### src/rtl/dsi_pkg.sv
// Shared types and constants for the DSI packet scheduler slice.
// Optional feature macro used by this slice: DSI_SCHED_STARVE_GUARD_EN.
package dsi_pkg;

    localparam int DSI_WORD_W = 32;
    localparam int DSI_STRB_W = 4;

    localparam logic DSI_MODE_HS = 1'b0;
    localparam logic DSI_MODE_LP = 1'b1;

    typedef enum logic [2:0] {
        ST_IDLE   = 3'd0,
        ST_LOAD   = 3'd1,
        ST_START  = 3'd2,
        ST_STREAM = 3'd3,
        ST_GAP    = 3'd4
    } sched_state_t;

    // Byte strobes only carry information on the final word of a packet;
    // every earlier word is a full word.
    function automatic logic [DSI_STRB_W-1:0] word_strb(
        input logic                  last,
        input logic [DSI_STRB_W-1:0] strb
    );
        logic [DSI_STRB_W-1:0] res;
        if (last) begin
            res = strb;
        end else begin
            res = 4'hF;
        end
        return res;
    endfunction

endpackage

### src/rtl/dsi_packet_scheduler_if.sv
// Bus bundle between the two packet sources, the scheduler and the lanes
// controller. The scheduler uses the slave view, the environment the master.
interface dsi_packet_scheduler_if;

    logic                          lines_ready;

    logic                          vid_valid;
    logic                          vid_last;
    logic [dsi_pkg::DSI_WORD_W-1:0] vid_data;
    logic [dsi_pkg::DSI_STRB_W-1:0] vid_strb;
    logic                          vid_ready;

    logic                          cmd_valid;
    logic                          cmd_last;
    logic [dsi_pkg::DSI_WORD_W-1:0] cmd_data;
    logic [dsi_pkg::DSI_STRB_W-1:0] cmd_strb;
    logic                          cmd_ready;
    logic                          cmd_lp;

    logic [dsi_pkg::DSI_WORD_W-1:0] tx_write_data;
    logic [4:0]                    tx_write_strb;
    logic                          tx_write_rqst;
    logic                          tx_last_word;
    logic                          tx_data_rqst;

    logic                          busy;
    logic                          grant_cmd;
    logic                          underflow_err;

    modport slave (
        input  lines_ready,
        input  vid_valid, vid_last, vid_data, vid_strb,
        output vid_ready,
        input  cmd_valid, cmd_last, cmd_data, cmd_strb, cmd_lp,
        output cmd_ready,
        output tx_write_data, tx_write_strb, tx_write_rqst, tx_last_word,
        input  tx_data_rqst,
        output busy, grant_cmd, underflow_err
    );

    modport master (
        output lines_ready,
        output vid_valid, vid_last, vid_data, vid_strb,
        input  vid_ready,
        output cmd_valid, cmd_last, cmd_data, cmd_strb, cmd_lp,
        input  cmd_ready,
        input  tx_write_data, tx_write_strb, tx_write_rqst, tx_last_word,
        output tx_data_rqst,
        input  busy, grant_cmd, underflow_err
    );

endinterface

### src/rtl/dsi_sched_arbiter.sv
// Combinational source selection for the DSI packet scheduler.
// Video has priority; with DSI_SCHED_STARVE_GUARD_EN a command that has
// waited through STARVE_LIMIT video grants wins instead.
module dsi_sched_arbiter #(
    parameter int STARVE_LIMIT = 4
) (
    input  logic       vid_valid,
    input  logic       cmd_valid,
    input  logic [7:0] starve_cnt,
    output logic       sel_cmd,
    output logic       sel_any
);

`ifdef DSI_SCHED_STARVE_GUARD_EN
    // Priority select with forced command grant once video has starved it.
    always_comb begin
        sel_any = vid_valid | cmd_valid;
        sel_cmd = cmd_valid & (~vid_valid | (starve_cnt == 8'(STARVE_LIMIT)));
    end
`else
    logic unused_starve_s;
    assign unused_starve_s = ^{starve_cnt, 8'(STARVE_LIMIT)};

    // Strict video-over-command priority.
    always_comb begin
        sel_any = vid_valid | cmd_valid;
        sel_cmd = cmd_valid & ~vid_valid;
    end
`endif

endmodule

### src/rtl/dsi_packet_scheduler.sv
// DSI packet scheduler: grants whole packets from the video engine or the
// host command queue onto the lanes controller word interface, enforcing an
// inter-packet gap and lane readiness.
// Optional feature macro: DSI_SCHED_STARVE_GUARD_EN (command starvation guard).
module dsi_packet_scheduler
    import dsi_pkg::*;
#(
    parameter int GAP_CYCLES   = 16,  // 1..255
    parameter int STARVE_LIMIT = 4    // 0..255, guard build only
) (
    input  logic                 clk_sys,
    input  logic                 rst_n,
    dsi_packet_scheduler_if.slave bus
);

    sched_state_t state_r;
    sched_state_t state_n;

    logic [7:0]            gap_cnt_r;
    logic [DSI_WORD_W-1:0] data_r;
    logic [4:0]            strb_r;
    logic                  last_r;
    logic                  grant_cmd_r;
    logic                  lp_r;
    logic                  held_r;       // output register holds a popped, unstarted word
    logic                  underflow_r;
    logic                  busy_r;

    logic [7:0]            starve_cnt_s;
    logic                  sel_cmd_s;
    logic                  sel_any_s;

    logic                  grant_s;
    logic                  pop_s;
    logic                  rqst_s;
    logic                  underflow_s;
    logic                  finish_s;

    logic                  src_valid_s;
    logic                  src_last_s;
    logic [DSI_WORD_W-1:0] src_data_s;
    logic [DSI_STRB_W-1:0] src_strb_s;

    dsi_sched_arbiter #(
        .STARVE_LIMIT (STARVE_LIMIT)
    ) u_arbiter (
        .vid_valid  (bus.vid_valid),
        .cmd_valid  (bus.cmd_valid),
        .starve_cnt (starve_cnt_s),
        .sel_cmd    (sel_cmd_s),
        .sel_any    (sel_any_s)
    );

`ifdef DSI_SCHED_STARVE_GUARD_EN
    logic [7:0] starve_cnt_r;
    assign starve_cnt_s = starve_cnt_r;

    // Count video grants that bypass a waiting command; a command grant clears it.
    always_ff @(posedge clk_sys or negedge rst_n) begin
        if (!rst_n) begin
            starve_cnt_r <= 8'd0;
        end else if (grant_s) begin
            if (sel_cmd_s) begin
                starve_cnt_r <= 8'd0;
            end else if (bus.cmd_valid && (starve_cnt_r < 8'(STARVE_LIMIT))) begin
                starve_cnt_r <= starve_cnt_r + 8'd1;
            end
        end
    end
`else
    assign starve_cnt_s = 8'd0;
`endif

    // Route the granted source's word onto a common set of signals.
    always_comb begin
        if (grant_cmd_r) begin
            src_valid_s = bus.cmd_valid;
            src_last_s  = bus.cmd_last;
            src_data_s  = bus.cmd_data;
            src_strb_s  = bus.cmd_strb;
        end else begin
            src_valid_s = bus.vid_valid;
            src_last_s  = bus.vid_last;
            src_data_s  = bus.vid_data;
            src_strb_s  = bus.vid_strb;
        end
    end

    // Next-state and per-cycle control strobes of the scheduler FSM.
    always_comb begin
        state_n     = state_r;
        grant_s     = 1'b0;
        pop_s       = 1'b0;
        rqst_s      = 1'b0;
        underflow_s = 1'b0;
        finish_s    = 1'b0;
        case (state_r)
            ST_IDLE: begin
                if ((gap_cnt_r == 8'd0) && bus.lines_ready) begin
                    if (held_r) begin
                        // Word from an aborted grant is still in the output register.
                        state_n = ST_START;
                    end else if (sel_any_s) begin
                        grant_s = 1'b1;
                        state_n = ST_LOAD;
                    end else begin
                        state_n = ST_IDLE;
                    end
                end else begin
                    state_n = ST_IDLE;
                end
            end
            ST_LOAD: begin
                pop_s = 1'b1;
                if (bus.lines_ready) begin
                    state_n = ST_START;
                end else begin
                    state_n = ST_IDLE;
                end
            end
            ST_START: begin
                if (bus.lines_ready) begin
                    rqst_s  = 1'b1;
                    state_n = ST_STREAM;
                end else begin
                    state_n = ST_IDLE;
                end
            end
            ST_STREAM: begin
                if (bus.tx_data_rqst) begin
                    if (last_r) begin
                        finish_s = 1'b1;
                        state_n  = ST_GAP;
                    end else if (src_valid_s) begin
                        pop_s = 1'b1;
                    end else begin
                        underflow_s = 1'b1;
                        finish_s    = 1'b1;
                        state_n     = ST_GAP;
                    end
                end else begin
                    state_n = ST_STREAM;
                end
            end
            ST_GAP: begin
                if (gap_cnt_r <= 8'd1) begin
                    state_n = ST_IDLE;
                end else begin
                    state_n = ST_GAP;
                end
            end
            default: begin
                state_n = ST_IDLE;
            end
        endcase
    end

    // FSM state register.
    always_ff @(posedge clk_sys or negedge rst_n) begin
        if (!rst_n) begin
            state_r <= ST_IDLE;
        end else begin
            state_r <= state_n;
        end
    end

    // Latch the grant decision and the packet mode at grant time.
    always_ff @(posedge clk_sys or negedge rst_n) begin
        if (!rst_n) begin
            grant_cmd_r <= 1'b0;
            lp_r        <= DSI_MODE_HS;
        end else if (grant_s) begin
            grant_cmd_r <= sel_cmd_s;
            lp_r        <= sel_cmd_s ? bus.cmd_lp : DSI_MODE_HS;
        end
    end

    // Output word register: loaded on each pop, patched on underflow.
    always_ff @(posedge clk_sys or negedge rst_n) begin
        if (!rst_n) begin
            data_r <= '0;
            strb_r <= 5'h00;
            last_r <= 1'b0;
        end else if (pop_s) begin
            data_r <= src_data_s;
            strb_r <= {lp_r, word_strb(src_last_s, src_strb_s)};
            last_r <= src_last_s;
        end else if (underflow_s) begin
            strb_r[3:0] <= 4'h0;
            last_r      <= 1'b1;
        end
    end

    // Remember a first word that was popped but whose start was aborted.
    always_ff @(posedge clk_sys or negedge rst_n) begin
        if (!rst_n) begin
            held_r <= 1'b0;
        end else if (pop_s && (state_r == ST_LOAD)) begin
            held_r <= 1'b1;
        end else if (rqst_s) begin
            held_r <= 1'b0;
        end
    end

    // Inter-packet gap counter: loaded at packet end, counts down in GAP.
    always_ff @(posedge clk_sys or negedge rst_n) begin
        if (!rst_n) begin
            gap_cnt_r <= 8'd0;
        end else if (finish_s) begin
            gap_cnt_r <= 8'(GAP_CYCLES);
        end else if ((state_r == ST_GAP) && (gap_cnt_r != 8'd0)) begin
            gap_cnt_r <= gap_cnt_r - 8'd1;
        end
    end

    // Sticky underflow flag and registered busy indication.
    always_ff @(posedge clk_sys or negedge rst_n) begin
        if (!rst_n) begin
            underflow_r <= 1'b0;
            busy_r      <= 1'b0;
        end else begin
            if (underflow_s) begin
                underflow_r <= 1'b1;
            end
            busy_r <= (state_n != ST_IDLE);
        end
    end

    assign bus.vid_ready     = pop_s & ~grant_cmd_r;
    assign bus.cmd_ready     = pop_s &  grant_cmd_r;
    assign bus.tx_write_rqst = rqst_s;
    assign bus.tx_write_data = data_r;
    assign bus.tx_write_strb = strb_r;
    assign bus.tx_last_word  = last_r;
    assign bus.busy          = busy_r;
    assign bus.grant_cmd     = grant_cmd_r;
    assign bus.underflow_err = underflow_r;

endmodule

### src/flat_wrapper.sv
// flat-port wrapper written by rule: the top's interface ports become plain ports
module dsi_packet_scheduler_flat import dsi_pkg::*;
#(
    parameter int GAP_CYCLES   = 16,           
    parameter int STARVE_LIMIT = 4                               
)
  (clk_sys, rst_n, bus_lines_ready, bus_vid_valid, bus_vid_last, bus_vid_data, bus_vid_strb, bus_vid_ready, bus_cmd_valid, bus_cmd_last, bus_cmd_data, bus_cmd_strb, bus_cmd_lp, bus_cmd_ready, bus_tx_write_data, bus_tx_write_strb, bus_tx_write_rqst, bus_tx_last_word, bus_tx_data_rqst, bus_busy, bus_grant_cmd, bus_underflow_err);
  dsi_packet_scheduler_if bus_i ();
  input  logic clk_sys;
  input  logic rst_n;
  input wire logic [$bits(bus_i.lines_ready)-1:0] bus_lines_ready;
  input wire logic [$bits(bus_i.vid_valid)-1:0] bus_vid_valid;
  input wire logic [$bits(bus_i.vid_last)-1:0] bus_vid_last;
  input wire logic [$bits(bus_i.vid_data)-1:0] bus_vid_data;
  input wire logic [$bits(bus_i.vid_strb)-1:0] bus_vid_strb;
  output wire logic [$bits(bus_i.vid_ready)-1:0] bus_vid_ready;
  input wire logic [$bits(bus_i.cmd_valid)-1:0] bus_cmd_valid;
  input wire logic [$bits(bus_i.cmd_last)-1:0] bus_cmd_last;
  input wire logic [$bits(bus_i.cmd_data)-1:0] bus_cmd_data;
  input wire logic [$bits(bus_i.cmd_strb)-1:0] bus_cmd_strb;
  input wire logic [$bits(bus_i.cmd_lp)-1:0] bus_cmd_lp;
  output wire logic [$bits(bus_i.cmd_ready)-1:0] bus_cmd_ready;
  output wire logic [$bits(bus_i.tx_write_data)-1:0] bus_tx_write_data;
  output wire logic [$bits(bus_i.tx_write_strb)-1:0] bus_tx_write_strb;
  output wire logic [$bits(bus_i.tx_write_rqst)-1:0] bus_tx_write_rqst;
  output wire logic [$bits(bus_i.tx_last_word)-1:0] bus_tx_last_word;
  input wire logic [$bits(bus_i.tx_data_rqst)-1:0] bus_tx_data_rqst;
  output wire logic [$bits(bus_i.busy)-1:0] bus_busy;
  output wire logic [$bits(bus_i.grant_cmd)-1:0] bus_grant_cmd;
  output wire logic [$bits(bus_i.underflow_err)-1:0] bus_underflow_err;
  assign bus_i.lines_ready = bus_lines_ready;
  assign bus_i.vid_valid = bus_vid_valid;
  assign bus_i.vid_last = bus_vid_last;
  assign bus_i.vid_data = bus_vid_data;
  assign bus_i.vid_strb = bus_vid_strb;
  assign bus_vid_ready = bus_i.vid_ready;
  assign bus_i.cmd_valid = bus_cmd_valid;
  assign bus_i.cmd_last = bus_cmd_last;
  assign bus_i.cmd_data = bus_cmd_data;
  assign bus_i.cmd_strb = bus_cmd_strb;
  assign bus_i.cmd_lp = bus_cmd_lp;
  assign bus_cmd_ready = bus_i.cmd_ready;
  assign bus_tx_write_data = bus_i.tx_write_data;
  assign bus_tx_write_strb = bus_i.tx_write_strb;
  assign bus_tx_write_rqst = bus_i.tx_write_rqst;
  assign bus_tx_last_word = bus_i.tx_last_word;
  assign bus_i.tx_data_rqst = bus_tx_data_rqst;
  assign bus_busy = bus_i.busy;
  assign bus_grant_cmd = bus_i.grant_cmd;
  assign bus_underflow_err = bus_i.underflow_err;
  dsi_packet_scheduler #(.GAP_CYCLES(GAP_CYCLES), .STARVE_LIMIT(STARVE_LIMIT)) u_core (.clk_sys(clk_sys), .rst_n(rst_n), .bus(bus_i));
endmodule
### config.mk
export PLATFORM = asap7
export DESIGN_NAME = dsi_packet_scheduler_flat
export DESIGN_NICKNAME = d
export VERILOG_FILES = /design/src/rtl/dsi_pkg.sv /design/src/rtl/dsi_packet_scheduler_if.sv /design/src/rtl/dsi_sched_arbiter.sv /design/src/rtl/dsi_packet_scheduler.sv /design/src/flat_wrapper.sv
export SDC_FILE = /design/constraint.sdc
export NUM_CORES = 1
export LEC_CHECK = 0
export BUFFER_PORTS_ARGS = -buffer_cell BUFx2_ASAP7_75t_R
export CELL_PAD_IN_SITES_DETAIL_PLACEMENT = 0
export CELL_PAD_IN_SITES_GLOBAL_PLACEMENT = 1
export CORE_MARGIN = 1.5
export CORE_UTILIZATION = 42
export CORNER = TC
export DETAILED_ROUTE_END_ITERATION = 10
export PLACE_DENSITY = 0.85
export SLEW_MARGIN = 20
export SYNTH_ARGS = -nofsm -noshare
export SYNTH_HDL_FRONTEND = slang
export SYNTH_SLANG_ARGS = --single-unit
### constraint.sdc
# times in ps, capacitances in fF
create_clock -name clk_sys -period 550 [get_ports clk_sys]
set_clock_uncertainty 20 [all_clocks]
set_input_delay 110 -clock clk_sys [delete_from_list [all_inputs] [get_ports clk_sys]]
set_output_delay 110 -clock clk_sys [all_outputs]
set_load 1 [all_outputs]
# Word-level counts from Yosys, hierarchy flattened
# Index checks and enable logic that the tools add are counted.
# W data, S select, Z words.
# classes
bitwise,6
n_mux,41
multipliers,0
div,0
n_lt_le_gt_ge,1
shift,0
eq_ne,4
n_reduce_logical,10
n_addsub,1
# op_table
cell,count
$mux W32,1
$mux W1,24
$mux W3,6
$mux W4,4
$mux W8,2
$pmux W3 S5,1
$le A8 B1 Y1 const B,1
$logic_not A8 Y1,1
$reduce_bool A8 Y1,1
$sub A8 B1 Y8 const B,1
$eq A3 B2 Y1 const B,2
$reduce_bool A2 Y1,3
$mux W2,2
$and A1 B1 Y1,3
$eq A3 B1 Y1 const B,1
$eq A3 B3 Y1 const B,1
$logic_and A1 B1 Y1,3
$logic_not A3 Y1,1
$reduce_bool A3 Y1,1
$not A1 Y1,2
$pmux W1 S2,1
$or A1 B1 Y1,1
# word_totals
mem_count,0
ram_bits,0
out_inout_bits,44
rom_bits,0
inputBits,81
latchBits,0
wordCells,74
register_bits,54

# Longest topological paths before layout
# Gate-level depths: netlist of run 1.
# depth
ltp_word,7
ltp_mapped,7
mapped_depth_nobuf,5

# By module
# From an unflattened synthesis of run 1, not the netlist that was laid out.
# hier_totals
hier_cells,337
area_unflattened_um2,44.936
# by_module_without_submodules
mod,area_per_inst_um2,cells_each,seq_area_each_um2,instances
dsi_packet_scheduler,44.556,334,20.470,1
dsi_sched_arbiter,0.379,3,0.000,1

# Worst setup path before layout of run 1
# OpenSTA, ideal clock, no wires.
# synth_path
path_type,input to output
from,input bus_tx_data_rqst
to,output bus_cmd_ready
path_buffers,2
arrival_ps,243.1
stages,6
setup_slack_ps,176.9
t_required_ps,420.0
path_cell_list,AOI21x1 -> OR3x2 -> AO21x1 -> BUFx6f -> BUFx12f -> NOR2x1
# synth_via
elab_chain_len,3
# synth_lines
item,line,rtl
from (decl),flat_wrapper.sv:27,input wire logic [$bits(bus_i.tx_data_rqst)-1:0] bus_tx_data_rqst;
$mux W1,dsi_packet_scheduler.sv:130,if (bus.tx_data_rqst) begin
$pmux W1 S2,dsi_packet_scheduler.sv:97,case (state_r)
$and A1 B1 Y1,dsi_packet_scheduler.sv:230,assign bus.cmd_ready = pop_s & grant_cmd_r;
to (decl),flat_wrapper.sv:22,output wire logic [$bits(bus_i.cmd_ready)-1:0] bus_cmd_ready;
# Every way passes these cells.

# Final worst setup path of run 1
# layout_path
from,register u_core.grant_cmd_r (netlist: u_core.bus.grant_cmd)
to,output bus_vid_ready
# layout_via
elab_chain_len,6
word_cells_on_any_way,7
classes_between,mux (5); bitwise (2)
# layout_lines
item,line,rtl
from (decl),dsi_packet_scheduler.sv:23,logic grant_cmd_r;
from (signal assigned),dsi_packet_scheduler.sv:173,grant_cmd_r <= sel_cmd_s;
$mux W1,dsi_packet_scheduler.sv:76,if (grant_cmd_r) begin
$mux W1,dsi_packet_scheduler.sv:134,end else if (src_valid_s) begin
$mux W1,dsi_packet_scheduler.sv:131,if (last_r) begin
$mux W1,dsi_packet_scheduler.sv:130,
$pmux W1 S2,dsi_packet_scheduler.sv:97,
$and A1 B1 Y1 (*),dsi_packet_scheduler.sv:229,assign bus.vid_ready = pop_s & ~grant_cmd_r;
to (decl),flat_wrapper.sv:16,output wire logic [$bits(bus_i.vid_ready)-1:0] bus_vid_ready;
# Mark *: on every way between the ends. The rest lies on a longest branch, timed or not.

==> results of run 1 <==
## cell families (layout without fill, tap and decap cells)
logic type	after synthesis	count (layout)	share of synthesized area, %
other cells	1	54	0.0973
compound gates	93	93	21.1
simple gates	110	110	22.3
flops	54	54	45.6
buf+inv	69	191	9.57
xor+xnor	4	4	1.43
## routing by layer
metal	global-route usage [%]	vias up	routed length, um	part of all wire [%]
M1	-	1357	-	-
M2	15.2	1813	386	38
M6	0	0	0	0
M4	1.71	92	75	7.3
M7	0	-	0	0
M5	3.46	2	87	8.5
M3	13.5	198	476	46
## area by class of cell
type	instances	area share [%]
tie cells	54	4.07
inverters	53	4.05
clock buffers	6	0.755
repair buffers	130	17.1
clock inverters	2	0.277
flip-flops and latches	54	35.3
well taps	74	3.72
multi-input cells	207	34.7
## metrics by stage
stage	util (%)	cell area (um2)	std cells
after detailed placement	55.2	56.8	570
final	56.3	58.0	580
after global placement	55.2	56.8	570
after CTS	55.8	57.4	578
after global routing	56.3	58.0	580
after floorplan	-	47.3	384
## cell usage in the layout (no fill, tap or decap), types with 2 or more instances in the layout
master	n
BUFx2	130
DFFASRHQNx1	54
TIEHIx1	54
INVx1	52
AND2x2	41
OA21x2	37
AO21x1	37
OR2x2	27
OR3x1	9
AND4x1	7
NOR2x1	6
OAI21x1	6
OR2x4	6
AOI21x1	5
AND3x1	5
NAND2x1	4
XNOR2x2	4
AO32x1	4
BUFx3	4
AND4x2	2
INVx3	2
OR3x2	2
BUFx12f	2
## state kept, by name, summed over array words and instances, names as in the netlist
signal / cells
u_core.bus.tx_write_strb: 5
u_core.lp_r: 1
u_core.state_r: 3
u_core.bus.underflow_err: 1
u_core.held_r: 1
u_core.bus.grant_cmd: 1
u_core.bus.busy: 1
u_core.bus.tx_last_word: 1
u_core.gap_cnt_r: 8
u_core.bus.tx_write_data: 32
## worst max path at each step
| stage | cells after the start | endpoint | startpoint | slack (ps) |
|---|---|---|---|---|
| 3_5_place_dp | 6 | bus_vid_ready | bus_tx_data_rqst | 160 |
| 3_3_place_gp | 6 | bus_vid_ready | bus_tx_data_rqst | 161 |
| 5_1_grt | 4 | bus_vid_ready | u_core.bus.grant_cmd | 93 |
| 4_1_cts | 4 | bus_vid_ready | u_core.bus.grant_cmd | 110 |
| 2_1_floorplan | 6 | bus_cmd_ready | bus_tx_data_rqst | 177 |
| 6_report | 4 | bus_vid_ready | u_core.bus.grant_cmd | 115 |
## synth_stat cells
master	number	share of area, %
OR2x2	27	5.3
AO211x2	1	0.52
AO21x1	37	7.2
OR2x4	6	1.6
INVx1	52	5.1
AOI211x1	1	0.39
OAI21x1	6	1.6
BUFx2	8	1.3
AND3x1	5	0.97
BUFx6f	2	0.65
XNOR2x2	4	1.4
OR4x2	1	0.26
AO32x1	4	1.0
OR3x2	2	0.45
TIEHIx1	1	0.097
NAND2x1	4	0.78
OR3x1	9	1.8
INVx3	1	0.16
OA22x2	1	0.32
AND4x2	2	0.52
NOR2x1	6	1.2
AOI21x1	5	1.3
BUFx4f	1	0.26
AND2x2	41	8.0
DFFASRHQNx1	54	46
AND4x1	7	1.6
BUFx3	2	0.39
OAI22x1	1	0.32
OA21x2	37	8.4
BUFx12f	3	1.8
## power by group through the flow
stage	registers, mW	clock network (mW)	logic, mW
after floorplan	0.207	0	0.200
after global placement	0.210	0	0.265
after detailed placement	0.210	0	0.268
after CTS	0.206	0.0504	0.269
after global routing	0.208	0.0529	0.283
final	0.205	0.0490	0.267
==> results.md, run 1 <==
* Status: complete, no violations
* Largest delay share family, worst path: buffers and inverters
* Mapped Cells at 331
* Worst R2R Path Depth at 6
* DRC viols at 0
* Max-slew violation total from the final report at 0
* FP Rows at 37
* FF-to-FF End: u_core.bus.tx_write_data[19]
* R2R Path Start: u_core.bus.grant_cmd
* Worst EP required at approximately 420 ps
* Worst-case vdd ir drop at 2.71 mV
* Routed WL at 1030 um
* Max-Cap Viols at 0
* Register area at 20.5 um2
* Combinational share of power at just over 50%
* Worst hold slack at 26.0 ps
* Pwr dens at 8990 nW/um2
* Post-DP HPWL at 812 um
* Largest net degree at the start of global routing at 55
* GRT overflow at 0
* Multi-input gate area at 20.1 um2
* Final setup fails at 0
* Worst path cell trace: BUFx3 > INVx1 > NOR2x1 > BUFx2
* Number of buffers created by CTS at 5
* Boundary pin count at 125
* Fillers at 621
* Pre-CTS WS at 160 ps
* Core Box Area at 103 um2
* Routability-driven placement congestion ratio at around 0.51
* Mapped Avg Cell Area at 0.136 um2
* Global-route wire length before repair at 1610 um
* GRT Overall Usage at 6.90%
* Clock root cell: BUFx2
* Port bufs at 124
* CP Capture Type: primary output
* Crit path max-delay cell type: DFFASRHQNx1
* Critical Setup Path Class: flip-flop to primary output
* Mean routed wirelength per cell at roughly 1.8 um
* Worst Tran Pin Value at 101 ps
* First DRT Iteration DRCs at 54
* Number of global-route vias before repair at 3315
* Nets at 586
* Area grow syn2layout at 29.0%
* Worst setup SP type: flip-flop
* Seq/Total Area, Yosys at between 40% and 50%
* Synth Cell Area at 44.9 um2
* Slowest stage delay, CP at 76 ps
* Leakage at 43.2 nW
* Layout cell share with drive strength beyond 1 at around 52%
* Switching share of power at 35.1%
* CTS H-tree depth at 2
* Synth Warn # at 1
* Total Neg Setup Slack at 0 ps
* R2r setup slk at 181 ps
* Library cells used by synthesis at 30
* Die Ht at 13.3 um
* Clock power frac at approximately a tenth
* Final min period at 435 ps
* RSZ-0062 raised after global routing: no
* Int Power at 338 uW
* Switch Pwr at 183 uW
* Post-DR vias/cell at between 5 and 6
* Post-cts sizing count at 0
* Yosys reg bits at between 50 and 60
* Clk Latency, worst-skew pair at 59 ps
* Ant diodes at 0
* Final Hold Fails at 0
* Width of the die at 13.3 um
* Tcrit/Tclk final at 79.1%
* Post-CTS setup buffer count at 0
* CP bufs+invs at 3
* Rel. slew slack at 68.6%
* Crit path DAT at 305 ps
* Clock Tree Buf Depth at 2
* Setup slack after layout at 115 ps
* Seq pwr share at 39.4%
* Hold buffer count at CTS at 0
* Starting density of the core at 43.6%
* Via count at ~3500
* Clock transition at the registers of the reported paths at 49 ps
* Pre-Repair DR Iteration Count at 3
* Total power draw at 521 uW
* CTS tree: built
* Maximum fanout along the worst path at 39
* Clk sinks at 54
* Hold/Removal Path Class: input port to asynchronous set/reset pin
* Highest clock rate at approximately 2.3 GHz
* DRT antenna net count at 0
* DIE AREA at ~180 um2
Note: power is estimated with default switching activity, not from simulation.
==> run 2, diff against run 1 <==
- ABC_AREA: unset -> 1
- CORE_UTILIZATION: 42 -> 40
- PLACE_DENSITY: 0.85 -> 0.81
- clock period: 550 -> 403 ps (I/O delays scaled with it)
==> results.md, run 2 <==
* Clock root cell: BUFx4 (was BUFx2)
* Seq/Total Area, Yosys at 41.0% (was 45.6%)
* FP Rows at 40 (was 37)
* Port bufs at 124 (unchanged)
* Post-DR vias/cell at 5.77 (was 5.97)
* Pre-CTS WS at 70.3 ps (was 160 ps)
* DRC viols at 0 (unchanged)
* Nets at 642 (was 586)
* Ant diodes at 0 (unchanged)
* Most common cell in the netlist: NAND2x1 (was DFFASRHQNx1)
* Worst-case vdd ir drop at 3.25 mV (was 2.71 mV)
* Wire length on M4 at 90 um (was 75 um)
* Most common flop cell mapped by yosys: DFFASRHQNx1 (unchanged)
* Library cells used by synthesis at 22 (was 30)
* Worst setup SP type: flip-flop (unchanged)
* Max-slew violation total from the final report at 0 (unchanged)
* Post-DP HPWL at 872 um (was 812 um)
* Placed insts at 629 (was 570)
* Maximum fanout along the worst path at 5 (was 39)
* Pwr dens at 7910 nW/um2 (was 8990 nW/um2)
* GRT overflow at 0 (unchanged)
* Synth area leader: DFFASRHQNx1 (unchanged)
* Mapped Cells at 385 (was 331)
* Mapped Avg Cell Area at 0.130 um2 (was 0.136 um2)
* Die Ht at 14.2 um (was 13.3 um)
* Total Neg Setup Slack at 0 ps (unchanged)
* Fin cells at 642 (was 580)
* Simple-gate portion of the synthesized area at 27.2% (was 22.3%)
* Clk sinks at 54 (unchanged)
* Xor/xnor cell area share of the yosys netlist at 0.321% (was 1.43%)
* M3 Wirelength at 483 um (was 476 um)
* Core Box Area at 120 um2 (was 103 um2)
* Via count at 3705 (was 3462)
* Most frequent cells in the layout: 126 x BUFx2, 76 x NAND2x1, 64 x INVx1 (was 130 x BUFx2, 54 x DFFASRHQNx1, 54 x TIEHIx1)
* Boundary pin count at 125 (unchanged)
* Starting density of the core at 41.6% (was 43.6%)
* CTS H-tree depth at 2 (unchanged)
* Critical Setup Path Class: flip-flop to primary output (unchanged)
* Largest net degree at the start of global routing at 72 (was 55)
* Leading cell type in the layout, fill and taps excluded: BUFx2 (unchanged)
* Number of buffers created by CTS at 5 (unchanged)
* Hold/Removal Path Class: input port to asynchronous set/reset pin (unchanged)
* Top cell type's share of synthesized area at 41.0% (was 45.6%)
* Tcrit/Tclk final at between 90% and 100%
* Pre-Repair DR Iteration Count at 3 (unchanged)
* Status: complete, no violations (unchanged)
* RSZ-0062 raised after global routing: no (unchanged)
* Layout cell share with drive strength beyond 1 at 32.6% (was 51.6%)
* Number of global-route vias before repair at 3466 (was 3315)
* Adder-cell share of the synthesized area at 0% (unchanged)
* Routed WL at 1100 um (was 1030 um)
* M2 wire length at 442 um (was 386 um)
* Width of the die at 14.2 um (was 13.3 um)
* Final min period at 388 ps
* GRT Overall Usage at 6.64% (was 6.90%)
* Global-route wire length before repair at 1710 um (was 1610 um)
* Main combinational cell family by area after synthesis: simple AND/OR/NAND/NOR gates (unchanged)
* Compound-Gate Fraction of Synth Area at 22.4% (was 21.1%)
* Leakage at 48.6 nW (was 43.2 nW)
* CP Capture Type: primary output (unchanged)
* Crit path DAT at 287 ps (was 305 ps)
* Area grow syn2layout at 28.3% (was 29.0%)
* Final setup fails at 0 (unchanged)
* DRT antenna net count at 0 (unchanged)
* Synth cell count leaders: 76 x NAND2x1, 64 x INVx1, 54 x DFFASRHQNx1 (was 54 x DFFASRHQNx1, 52 x INVx1, 41 x AND2x2)
* Clk Latency, worst-skew pair at 60 ps (was 59 ps)
* Async set-or-reset flop fraction in the synthesized netlist at 100% (unchanged)
* Synth Cell Area at 50.0 um2 (was 44.9 um2)
* Routability-driven placement congestion ratio at 0.533 (was 0.511)
* DIE AREA at 201 um2 (was 178 um2)
* Worst EP required at 302 ps (was 420 ps)
* Final Hold Fails at 0 (unchanged)
* Highest clock rate at 2.58 GHz
* Synth Warn # at 1 (unchanged)
* Post-cts sizing count at 0 (unchanged)
* Clock Tree Buf Depth at 2 (unchanged)
* Worst Tran Pin Value at 158 ps (was 101 ps)
* CTS tree: built (unchanged)
* Max-Cap Viols at 0 (unchanged)
* Setup slack after layout at 15.1 ps (was 115 ps)
* Mean routed wirelength per cell at 1.72 um (was 1.77 um)
* Rel. slew slack at 50.7% (was 68.6%)
* Clock transition at the registers of the reported paths at 30 ps (was 49 ps)
* First DRT Iteration DRCs at 47 (was 54)
* Max FFs per register at 32 (unchanged)
* Largest cells by area after synthesis: DFFASRHQNx1 41%, NAND2x1 13%, OAI21x1 11%, AOI21x1 9.1%, AND2x2 6.5% (was DFFASRHQNx1 46%, OA21x2 8.4%, AND2x2 8.0%, AO21x1 7.2%, OR2x2 5.3%)
* Yosys reg bits at 54 (unchanged)
-- run 2: cell types whose count changed in the layout (fill, tap and decap cells not counted), moves of 5 or more --
cell	before	now
BUFx4	0	5
NAND2x1	4	76
OR2x4	6	0
OR3x1	9	1
NAND3x1	0	6
AOI21x1	5	39
OAI21x1	6	48
OA21x2	37	2
AND4x1	7	0
NOR2x1	6	20
AO21x1	37	8
OR2x2	27	0
INVx1	52	64
-- run 2: worst max-delay path, stage by stage (launching register included) --
cell and delay (ps):
DFFASRHQNx1 84, INVx1 18, NAND2x1 18, NOR2x1 24, NOR2x1 14, INVx1 14
NAND2x2 17, NOR2x1 12, BUFx2 26
-- run 2: where the power goes --
part	switching [mW]	internal (mW)	leakage [nW]
sequential	0.0206	0.157	7.97
combinational	0.144	0.107	39.8
clock	0.0509	0.0274	0.844
-- run 2: cells by family after synthesis --
group / after synthesis
xor gates and xnor gates: 1
buffers and inverters: 82
other: 1
and+or+nand+nor: 149
AOI/OAI and AO/OA: 98
DFF: 54
-- run 2: final timing paths --
path                                         from                      endpoint  slack, ps  cells after the start
worst min-delay path                        rst_n   u_core.bus.tx_write_data[6]         17                      2
max in group asynchronous                   rst_n           u_core.gap_cnt_r[3]        240                      4
worst max-delay path            u_core.state_r[0]                 bus_vid_ready         15                      8
min in group clk_sys              bus_cmd_data[2]   u_core.bus.tx_write_data[2]         18                      3
worst max register to register  u_core.state_r[0]  u_core.bus.tx_write_data[26]         48                      9
worst min register to register        u_core.lp_r   u_core.bus.tx_write_strb[4]         35                      1
-- run 2: repair_timing --
action                                  4_1_cts  5_1_grt
endpoints found under the hold margin         0        1
setup buffers                                 0        2
hold buffers                                  0        1
endpoints found under the setup margin        0        1
-- run 2: layout make-up --
| cell class | count | area (um2) |
|---|---|---|
| Clock buffer | 6 | 0.583 |
| Clock inverter | 2 | 0.160 |
| Fill cell | 658 | 56.0 |
| Inverter | 65 | 2.87 |
| Multi-Input combinational cell | 248 | 25.0 |
| Sequential cell | 54 | 20.5 |
| Tap cell | 80 | 2.33 |
| Tie cell | 54 | 2.36 |
| Timing Repair Buffer | 133 | 10.4 |
-- run 2: layer usage --
layer | global-route usage [%] | vias up | share of wire (%)
M1 | - | 1483 | -
M4 | 2.18 | 69 | 8.2
M7 | 0 | - | 0
M2 | 15.3 | 1954 | 40
M6 | 0 | 0 | 0
M5 | 3.21 | 0 | 7.9
M3 | 12.1 | 199 | 44
-- run 2: per-stage QoR --
stage	area [um2]	utilization, %	power (mW)	hold WS, ps
2_1_floorplan	52.3	-	0.373	34.8
3_3_place_gp	62.6	52.1	0.428	36.4
3_5_place_dp	62.6	52.1	0.431	36.9
4_1_cts	63.3	52.7	0.509	17.2
5_1_grt	64.1	53.4	0.532	14.7
6_report	64.1	53.4	0.507	16.8
==> run 3, diff against run 2 <==
- CORE_UTILIZATION: 40 -> 43
- PLACE_DENSITY: 0.81 -> 0.86
- clock period: 403 -> 475 ps (I/O delays scaled with it)
==> results.md, run 3 (synthesis gave the netlist of run 2 again) <==
* DRT antenna net count at 0 (unchanged)
* Highest clock rate at 2.39 GHz
* Final Hold Fails at 0 (unchanged)
* R2r setup slk at 89 ps (was 48 ps)
* Number of global-route vias before repair at 3523 (was 3466)
* Post-DP HPWL at 859 um (was 872 um)
* Worst-case vdd ir drop at 2.19 mV (was 3.25 mV)
* Maximum fanout along the worst path at 6 (was 5)
* Top layer in use: M5 (unchanged)
* Worst R2R Path Depth at 8 (was 9)
* Pwr dens at 6750 nW/um2 (was 7910 nW/um2)
* Area grow syn2layout at 27.2% (was 28.3%)
* Placed insts at 626 (was 629)
* Slowest stage delay, CP at 83 ps (was 84 ps)
* FP Rows at 39 (was 40)
* R2R Path Start: u_core.state_r[0] (unchanged)
* Mean routed wirelength per cell at 1.69 um (was 1.72 um)
* CTS H-tree depth at 2 (unchanged)
* Max-slew violation total from the final report at 0 (unchanged)
* Pre-Repair DR Iteration Count at 4 (was 3)
* Clk Latency, worst-skew pair at 58 ps (was 60 ps)
* CTS tree: built (unchanged)
* Crit path DAT at 304 ps (was 287 ps)
* Final min period at 419 ps
* Layout cell share with drive strength beyond 1 at 32.0% (was 32.6%)
* Via count at 3719 (was 3705)
* CP Capture Point: bus_cmd_ready (was bus_vid_ready)
* GRT overflow at 0 (unchanged)
* Pre-CTS WS at 84.1 ps (was 70.3 ps)
* CP Capture Type: primary output (unchanged)
* Status: complete, no violations (unchanged)
* Largest net degree at the start of global routing at 72 (unchanged)
* Fin cells at 635 (was 642)
* Clock Tree Buf Depth at 2 (unchanged)
* Max FFs per register at 32 (unchanged)
* Die Ht at 13.8 um (was 14.2 um)
* Clock root cell: BUFx4 (unchanged)
* Post-DR vias/cell at 5.86 (was 5.77)
* GRT Overall Usage at 6.90% (was 6.64%)
* Most frequent cells in the layout: 124 x BUFx2, 76 x NAND2x1, 64 x INVx1 (was 126 x BUFx2, 76 x NAND2x1, 64 x INVx1)
* Post-CTS setup buffer count at 0 (unchanged)
* Placed inst area at 62.3 um2 (was 62.6 um2)
* Tcrit/Tclk final at between 80% and 90%
* Clk sinks at 54 (unchanged)
* Post-cts sizing count at 0 (unchanged)
* Total Neg Setup Slack at 0 ps (unchanged)
* Number of buffers created by CTS at 5 (unchanged)
* Hold/Removal Path Class: input port to asynchronous set/reset pin (unchanged)
* Worst setup SP type: flip-flop (unchanged)
* Worst Tran Pin Value at 192 ps (was 158 ps)
* M3 Wirelength at 485 um (was 483 um)
* Worst EP required at 360 ps (was 302 ps)
* Final setup fails at 0 (unchanged)
* M2 wire length at 422 um (was 442 um)
* Routability-driven placement congestion ratio at 0.501 (was 0.533)
* Wire length on M4 at 84 um (was 90 um)
* FF-to-FF End: u_core.bus.tx_write_data[19] (was u_core.bus.tx_write_data[26])
* Nets at 638 (was 642)
* Register area at 20.5 um2 (unchanged)
* Worst path cell trace: INVx1 > NAND2x1 > AO21x1 > INVx1 > NAND2x2 > NOR2x1 > BUFx2 (was INVx1 > NAND2x1 > NOR2x1 > NOR2x1 > INVx1 > NAND2x2 > NOR2x1 > BUFx2)
* Port bufs at 124 (unchanged)
* Final instance area at 63.6 um2 (was 64.1 um2)
* RSZ-0062 raised after global routing: no (unchanged)
* Leading cell type in the layout, fill and taps excluded: BUFx2 (unchanged)
* Starting density of the core at 44.1% (was 41.6%)
* Core Box Area at 113 um2 (was 120 um2)
* Max-Cap Viols at 0 (unchanged)
* Setup slack after layout at 56.3 ps (was 15.1 ps)
* Fillers at 648 (was 658)
* DRC viols at 0 (unchanged)
* Width of the die at 13.8 um (was 14.2 um)
* Clock transition at the registers of the reported paths at 28 ps (was 30 ps)
* Ant diodes at 0 (unchanged)
* Most used cell, CP: INVx1 (was NOR2x1)
* Boundary pin count at 125 (unchanged)
* Layout Utilization at 56.2% (was 53.4%)
* DIE AREA at 190 um2 (was 201 um2)
* Critical Setup Path Class: flip-flop to primary output (unchanged)
* Routed WL at 1080 um (was 1100 um)
* Multi-input gate area at 25.0 um2 (unchanged)
* First DRT Iteration DRCs at 76 (was 47)
* Crit path max-delay cell type: DFFASRHQNx1 (unchanged)
* Hold buffer count at CTS at 0 (unchanged)
* CP startpoint: u_core.state_r[0] (unchanged)
* Rel. slew slack at 39.9% (was 50.7%)
* Leakage at 47.5 nW (was 48.6 nW)
* Global-route wire length before repair at 1760 um (was 1710 um)
run 3: final cells by class:
cell class,instances,share of cell area (%)
Inverter,65,4.52
Timing Repair Buffer,129,15.5
Tap cell,78,3.58
Tie cell,54,3.72
Clock buffer,6,1.08
Multi-Input combinational cell,248,39.3
Clock inverter,1,0.115
Sequential cell,54,32.2
run 3: routing by layer:
layer  GRT usage [%]  vias to the layer above
M1                 -                     1474
M2              16.1                     1955
M3              12.7                      215
M4              1.89                       75
M5              3.20                        0
M6                 0                        0
M7                 0                        -
run 3: worst min-delay path by stage:
stage | to | from | slack (ps)
after global routing | u_core.bus.tx_write_data[1] | rst_n | 23
after detailed placement | u_core.bus.tx_write_strb[4] | u_core.lp_r | 38
after CTS | u_core.bus.tx_write_data[22] | bus_cmd_data[22] | 34
after global placement | u_core.bus.tx_write_strb[4] | u_core.lp_r | 37
after floorplan | u_core.bus.tx_write_strb[4] | u_core.lp_r | 35
final | u_core.bus.tx_write_data[1] | rst_n | 23
run 3: worst max-delay path: cells and delay by family, from the launching register on:
kind	cells	cell delay [ps]
AO/OA/AOI/OAI	1	42
buffers and inverters	3	67
flip-flops	1	83
AND/OR/NAND/NOR	3	52
run 3: power by group:
part / switching (mW) / internal [mW] / leakage (nW)
Combinational: 0.122 / 0.0888 / 38.6
Sequential: 0.0179 / 0.133 / 7.97
Clock: 0.0402 / 0.0272 / 0.912
run 3: metrics by stage:
stage / hold slack (ps) / power, mW
2_1_floorplan: 34.8 / 0.317
3_3_place_gp: 37.2 / 0.362
3_5_place_dp: 37.6 / 0.365
4_1_cts: 34.0 / 0.431
5_1_grt: 23.0 / 0.449
6_report: 23.3 / 0.429
